--- src/rtl/rd_ptr_fwft_pkg.sv ---
// Shared definitions for the first-word-fall-through read-pointer block:
// FSM state encoding and Gray/binary conversion helpers.
// The helpers work on a 32-bit container; callers zero-extend narrower
// pointers in and truncate the result back to their own width.
package rd_ptr_fwft_pkg;

    typedef logic [1:0] fwft_state_t;

    // IDLE: no word held and no read in flight
    // FETCH: a RAM read was issued last cycle, data arrives this cycle
    // VALID: rd_data holds a word that has not been accepted yet
    localparam fwft_state_t IDLE  = 2'd0;
    localparam fwft_state_t FETCH = 2'd1;
    localparam fwft_state_t VALID = 2'd2;

    function automatic logic [31:0] bin2gray(input logic [31:0] b);
        return b ^ (b >> 1);
    endfunction

    function automatic logic [31:0] gray2bin(input logic [31:0] g);
        logic [31:0] b;
        b[31] = g[31];
        for (int i = 30; i >= 0; i--) begin
            b[i] = b[i+1] ^ g[i];
        end
        return b;
    endfunction

endpackage

--- src/rtl/rd_ptr_fwft_gen_gray_to_bin.sv ---
// Width-parameterised Gray-to-binary converter, used to turn the
// synchronised write pointer into a binary count for the level math.
module gray_to_bin
    import rd_ptr_fwft_pkg::*;
#(
    parameter int WIDTH = 5
)(
    input  logic [WIDTH-1:0] gray,
    output logic [WIDTH-1:0] bin
);

    // Purely combinational: zero-extend, convert, truncate back.
    assign bin = WIDTH'(gray2bin(32'(gray)));

endmodule

--- src/rtl/rd_ptr_fwft_gen.sv ---
// Read side of an async FIFO with first-word-fall-through output.
// Keeps the binary/Gray read pointer, fetches words from a RAM with
// one cycle of read latency, and presents them on rd_data/rd_valid.
// Optional feature: define RD_PTR_FWFT_AE_EN to add the AE_THRESH
// parameter and the registered rd_almost_empty output.
module rd_ptr_fwft_gen
    import rd_ptr_fwft_pkg::*;
#(
    parameter int ADDR_SIZE = 4,
    parameter int DATA_SIZE = 8
`ifdef RD_PTR_FWFT_AE_EN
    ,
    parameter int AE_THRESH = 2
`endif
)(
    input  logic                 rd_clk,
    input  logic                 rd_rst_n,
    input  logic [ADDR_SIZE:0]   sync_wrt_ptr,
    input  logic                 rd_ready,
    input  logic [DATA_SIZE-1:0] rd_mem_data,
    output logic                 rd_mem_en,
    output logic [ADDR_SIZE-1:0] rd_addr,
    output logic [ADDR_SIZE:0]   rd_ptr,
    output logic [DATA_SIZE-1:0] rd_data,
    output logic                 rd_valid,
    output logic                 rd_empty,
    output logic [ADDR_SIZE:0]   rd_level
`ifdef RD_PTR_FWFT_AE_EN
    ,
    output logic                 rd_almost_empty
`endif
);

    localparam int PW = ADDR_SIZE + 1;

    fwft_state_t       state;
    logic [ADDR_SIZE:0] rd_bin;
    logic [ADDR_SIZE:0] rd_bin_nxt;
    logic [ADDR_SIZE:0] wr_bin;

    gray_to_bin #(.WIDTH(PW)) u_wr_g2b (
        .gray (sync_wrt_ptr),
        .bin  (wr_bin)
    );

    assign rd_empty   = (sync_wrt_ptr == rd_ptr);
    assign rd_level   = wr_bin - rd_bin;
    assign rd_addr    = rd_bin[ADDR_SIZE-1:0];
    assign rd_bin_nxt = rd_bin + PW'(rd_mem_en);

    // Issue a RAM read only when a word is available and the output
    // register is free or being emptied this cycle; never in reset.
    always_comb begin
        rd_mem_en = 1'b0;
        if (rd_rst_n && !rd_empty) begin
            case (state)
                IDLE:    rd_mem_en = 1'b1;
                VALID:   rd_mem_en = rd_ready;
                default: rd_mem_en = 1'b0;
            endcase
        end
    end

    // Advance the binary read count per issued read; the Gray copy is
    // built from the next value so both registers stay in step.
    always_ff @(posedge rd_clk) begin
        if (!rd_rst_n) begin
            rd_bin <= '0;
            rd_ptr <= '0;
        end else begin
            rd_bin <= rd_bin_nxt;
            rd_ptr <= PW'(bin2gray(32'(rd_bin_nxt)));
        end
    end

    // Output FSM: capture RAM data one cycle after the read, then hold
    // it until the consumer takes it.
    always_ff @(posedge rd_clk) begin
        if (!rd_rst_n) begin
            state    <= IDLE;
            rd_valid <= 1'b0;
            rd_data  <= '0;
        end else begin
            case (state)
                IDLE: begin
                    if (rd_mem_en) begin
                        state <= FETCH;
                    end
                end
                FETCH: begin
                    rd_data  <= rd_mem_data;
                    rd_valid <= 1'b1;
                    state    <= VALID;
                end
                VALID: begin
                    if (rd_ready) begin
                        rd_valid <= 1'b0;
                        state    <= rd_mem_en ? FETCH : IDLE;
                    end
                end
                default: begin
                    rd_valid <= 1'b0;
                    state    <= IDLE;
                end
            endcase
        end
    end

`ifdef RD_PTR_FWFT_AE_EN
    localparam logic [ADDR_SIZE:0] AE_LIMIT = PW'(AE_THRESH);

    // Registered almost-empty flag; reads as set while in reset.
    always_ff @(posedge rd_clk) begin
        if (!rd_rst_n) begin
            rd_almost_empty <= 1'b1;
        end else begin
            rd_almost_empty <= (rd_level <= AE_LIMIT);
        end
    end
`endif

endmodule

--- config.mk ---
export PLATFORM = ihp-sg13g2
export DESIGN_NAME = rd_ptr_fwft_gen
export DESIGN_NICKNAME = d
export VERILOG_FILES = /design/src/rtl/rd_ptr_fwft_pkg.sv /design/src/rtl/rd_ptr_fwft_gen_gray_to_bin.sv /design/src/rtl/rd_ptr_fwft_gen.sv
export SDC_FILE = /design/constraint.sdc
export NUM_CORES = 1
export LEC_CHECK = 0
export ABC_AREA = 1
export ABC_CLOCK_PERIOD_IN_PS = 1600
export BUFFER_PORTS_ARGS = -buffer_cell sg13g2_buf_2
export CAP_MARGIN = 20
export CORE_MARGIN = 24
export CORE_UTILIZATION = 51
export CTS_CLUSTER_SIZE = 7
export DETAILED_ROUTE_END_ITERATION = 16
export HOLD_SLACK_MARGIN = 0.02
export MAX_ROUTING_LAYER = Metal4
export PLACE_DENSITY = 0.8
export SLEW_MARGIN = 10
export SYNTH_ARGS = -nofsm -noshare
export SYNTH_HDL_FRONTEND = slang
export SYNTH_SLANG_ARGS = --single-unit
--- constraint.sdc ---
create_clock -name rd_clk -period 1.6 [get_ports rd_clk]
set_input_delay 0.24 -clock rd_clk [delete_from_list [all_inputs] [get_ports rd_clk]]
set_output_delay 0.24 -clock rd_clk [all_outputs]
set_load 0.02 [all_outputs]
== Word-level counts from Yosys, hierarchy flattened ==
Index checks and enable logic that the tools add are counted.
Word-level totals
  bits in registers: 21
  input port bits: 16
  output and inout bits: 25
  logic and storage cells: 31
Cells by class
  $add $sub $neg: 2
  equal/unequal tests: 5
  multiplexer cells: 8
  bitwise logic cells: 6
  reduce and logical (&&, ||, !) cells: 5
Operators by type and width (count)
  2-bit case mux with 3 select lines: 1
  5-bit by 1-bit adder with 5-bit output: 1
  5-bit equality test: 1
  5-bit subtractor: 1
  5-bit by 4-bit XOR with 5-bit output: 1
  2-bit two-way mux: 2
  2-bit inequality test, second input constant: 2
  2-bit AND reduction: 2
  1-bit XOR: 4
  1-bit two-way mux: 3
  1-bit case mux with 3 select lines: 1
  2-bit by 1-bit equality test with 1-bit output, second input constant: 1
  2-bit equality test, second input constant: 1
  2-bit logical NOT: 1
  1-bit case mux with 2 select lines: 1
  1-bit logical AND: 1
  1-bit logical NOT: 1
  1-bit NOT: 1

== Longest topological paths before layout ==
  depth in word-level cells: 7
  gate-level depth with buffers: 16
  depth with buffers taken out: 16

== By module ==
A second synthesis with hierarchy kept.
Unflattened totals
  cells, all modules: 151
  area total of the unflattened synthesis: 2131.9 um^2
By module, submodules not included
  rd_ptr_fwft_gen: times used 1, cells an instance 129, area each 1939.6 um^2, sequential area each 979.8 um^2
  gray_to_bin: times used 1, cells an instance 22, area each 192.3 um^2, sequential area each 0.0 um^2

== Worst setup path after synthesis ==
No wires, ideal clock.
  kind: register -> register
  start: register rd_ptr[4]
  end: register rd_ptr[3]
  library setup time: 0.122 ns
  arrival time: 1.325 ns
  required time: 1.478 ns
  slack: 0.153 ns
  cell stages (with the launch flop): 12
  buffers on the path: 0
  period minus slack after synthesis: 1.447 ns
  cell sequence: dfrbpq_1 xor2_1 nor2_1 nor2b_2 nor4_2 nand2_2 nor2_2 inv_2 nor2_2 nor2_2 xor2_1 nor2_1
Between the ends
  longest elaborated chain between the ends: 6
RTL lines
  from (decl): line rd_ptr_fwft_gen.sv:23  | output logic [ADDR_SIZE:0] rd_ptr,
  from (signal assigned): line rd_ptr_fwft_gen.sv:72  | rd_ptr <= PW'(bin2gray(32'(rd_bin_nxt)));
  5-bit equality test: line rd_ptr_fwft_gen.sv:46  | assign rd_empty = (sync_wrt_ptr == rd_ptr);
  via rd_empty: line rd_ptr_fwft_gen.sv:26  | output logic rd_empty,
  1-bit logical NOT: line rd_ptr_fwft_gen.sv:55  | if (rd_rst_n && !rd_empty) begin
  1-bit logical AND: line rd_ptr_fwft_gen.sv:55
  1-bit two-way mux: line rd_ptr_fwft_gen.sv:55
  via rd_mem_en: line rd_ptr_fwft_gen.sv:21  | output logic rd_mem_en,
  5-bit by 1-bit adder with 5-bit output: line rd_ptr_fwft_gen.sv:49  | assign rd_bin_nxt = rd_bin + PW'(rd_mem_en);
  5-bit by 4-bit XOR with 5-bit output: line rd_ptr_fwft_pkg.sv:17  | return b ^ (b >> 1);
The timed path passes the listed nets, and every way through them passes these cells.
A chain may end at the register's enable or synchronous reset.

== Worst setup path in the final report ==
  start: input sync_wrt_ptr[3]
  end: output rd_level[3]
Between the ends
  longest elaborated chain between the ends: 5
RTL lines
  from (decl): line rd_ptr_fwft_gen.sv:18  | input logic [ADDR_SIZE:0] sync_wrt_ptr,
  1-bit XOR *: line rd_ptr_fwft_pkg.sv:24  | b[i] = b[i+1] ^ g[i];
  1-bit XOR (3 in series): line rd_ptr_fwft_pkg.sv:24
  5-bit subtractor *: line rd_ptr_fwft_gen.sv:47  | assign rd_level = wr_bin - rd_bin;
  to (decl): line rd_ptr_fwft_gen.sv:27  | output logic [ADDR_SIZE:0] rd_level
Every way passes the cells marked *; elsewhere a longest branch is shown, timed or not.

==> results.cfg <==
[logic_synthesis]
yosysSeqAreaShare = 0.489
yosysWarningCount = 1
synth_area_per_cell_um2 = 15.1
synth.top_cell.area_share = 0.489
syn_inst = 133
mappedNetlistArea_um2 = 2000
synth_cell_types = 22
ys_top_cells_by_area = dfrbpq_1 (49%), a21oi_1 (6.3%), inv_1 (5.4%)
ys_ff_latch = 20
synth_top_area_cell = dfrbpq_1

[floorplan]
ios = 41
die_h_um = 111
coreArea_um2 = 3540
tapCellCount = 0
start_util = 0.567
rows = 15
die_w_um = 111
die_area_um2 = 12300

[worst_setup_path]
crit_fanout = 3
r2r_cells = 11
required_ps = 1360
timing.rr.start = rd_ptr[4]
path_class = input port to output pin
endpoint = rd_level[3]
r2r-end = rd_ptr[3]
cp-end-kind = output pin
crit_arrival_ps = 1420
timing.critical_path.from_type = input port
startpoint = sync_wrt_ptr[3]
rrSetupSlack_ps = 190

[global_routing]
grt_max_degree = 9
antenna_found_initial = 0
overflow = 0
grt_pass1_vias = 1150
track_usage = 0.0726
grt_pass1_wl_um = 6990

[power]
power.leakage_nw = 66.1
p_per_area_nw_per_um2 = 412
p_total_w = 0.00114
ir_worst_vdd_mv = 3.96

[detailed_routing]
postRouteAntennaNets = 0
drc = 0
drt_wl_total_um = 4780
viasPerCell = 5.21
vias = 1109
wl_per_cell_um = 22.4
metal2Wirelength_um = 2460
drtIter0Drc = 79
wl_metal3_um = 2040
dr.pass1.iters = 4
routed-wl-metal4_um = 284

[timing]
drv_fanout = 0
period_needed_ps = 1660
slew_headroom = 0.890
fin_crit_sh = 1.04
worstMarginPinSlew_ps = 277
skew_ps = 9.54
fmax_ghz = 0.603
setup_tns_ps = -114
finalHoldViolCount = 0
setup_slack_ps = -57.3
slew_viol_final = 0
rsz0062_at_grt = yes
setup_viol = 2

[cells_and_area]
n_antenna_cell = 0
nets = 231
final_cells = 213
utilization = 0.784
areaGrowthSynthToFinish_pct = 38.4
drive_gt1_frac = 0.329

[clocking]
cts_max_level = 2
clock_sink_count = 20
clockRootBuffer = buf_2
clock_latency_ps = 190
cts_tree = done
cts_buffers = 5
cts_buffer_depth = 2
clkTransAtPathRegs_ps = 60

[run_status]
violations = negative setup slack
status = finished with violations

[flow_run]
maxCapViolations = 0

[worst_hold_path]
hold_path.class = input port to flip-flop

[placement]
dp_cells = 195
pre_cts_slack_ps = -87.5
dp_hpwl_um = 3600
io_buffer_count = 40
gp_congestion = 0.648
-- state kept, by name, summed over array words and instances, names as in the netlist --
| signal | count |
|---|---|
| rd_bin | 4 |
| state | 2 |
| rd_valid | 1 |
| rd_ptr | 5 |
| rd_data | 8 |
-- where the power goes --
| part | switching [W] | total [W] | internal, W |
|---|---|---|---|
| Clock | 0.000100 | 0.000162 | 0.0000621 |
| Combinational | 0.000142 | 0.000246 | 0.000104 |
| Sequential | 0.0000160 | 0.000734 | 0.000718 |
-- stage by stage --
stage                     hold WS [ps]  cell area (µm²)
after floorplan                    268             2140
after global placement             285             2530
after detailed placement           304             2530
after CTS                          204             2650
after global routing               185             2770
final                              204             2770
-- cell type report --
class / instances / area (µm²)
Tie cell: 20 / 145
Fill cell: 156 / 764
Timing Repair Buffer: 58 / 566
Multi-Input combinational cell: 88 / 902
Inverter: 22 / 134
Clock buffer: 5 / 45.4
Sequential cell: 20 / 982
-- per-layer routing --
layer | share of wire | global-route usage | vias up
Metal2 | 0.51 | 0.132 | 484
Metal1 | - | - | 585
Metal3 | 0.43 | 0.0806 | 40
Metal4 | 0.059 | 0.00307 | 0
Metal5 | 0 | - | -
-- logic make-up after synthesis --
kind of cell,share of synthesized area
buf+inv,0.0688
other cells,0.00362
compound gates,0.125
flops,0.489
xor+xnor,0.0869
simple gates,0.227
-- worst min path at each step --
stage                   startpoint         end  cells past startpoint
finish                    rd_ready    rd_valid                      2
global route              rd_ready    rd_valid                      2
CTS                 rd_mem_data[6]  rd_data[6]                      3
detailed placement        state[1]    rd_valid                      1
global placement          state[0]    state[0]                      1
floorplan                 state[0]    state[0]                      1
-- layout by cell type (no fill, tap or decap), types with 3 or more instances in the layout --
cell      Yosys  layout
a21oi_1      14      14
buf_1         2      18
buf_2         0      43
dfrbpq_1     20      19
inv_1        20      18
nand2_1      13       7
nand2_2       8      14
nand3_1       9       9
nor2_1        6       6
nor2_2        3       3
nor3_1        4       4
o21ai_1      12      12
tiehi         1      20
xnor2_1       6       6
xor2_1        6       6
-- critical path, stage by stage --
cell and delay [ps]:
buf_16 60, inv_4 20, nand2_2 60, nand3_1 80, nand3_1 170, nand2_2 80, xnor2_1 140, nand2_1 90
nand2_2 50, nand2_2 60, nand2_2 60, buf_1 80, xor2_1 100, buf_2 120
-- what timing repair did --
item | 4_1_cts | 5_1_grt
setup buffers | 8 | 6
gates resized for setup | 4 | 11
hold buffers | 0 | 0
pin swaps | 5 | 7
setup endpoints to repair | 2 | 4
-- cells in the mapped netlist (all sizes together) --
master,n
inv,22
nand2,21
dfrbpq,20
a21oi,14
o21ai,12
nand3,9
nor2,9
xnor2,6
xor2,6
nor3,5
buf,2
nor2b,2
nor4,2
a221oi,1
nand2b,1
tiehi,1
Power figures use the tool's default switching activity.
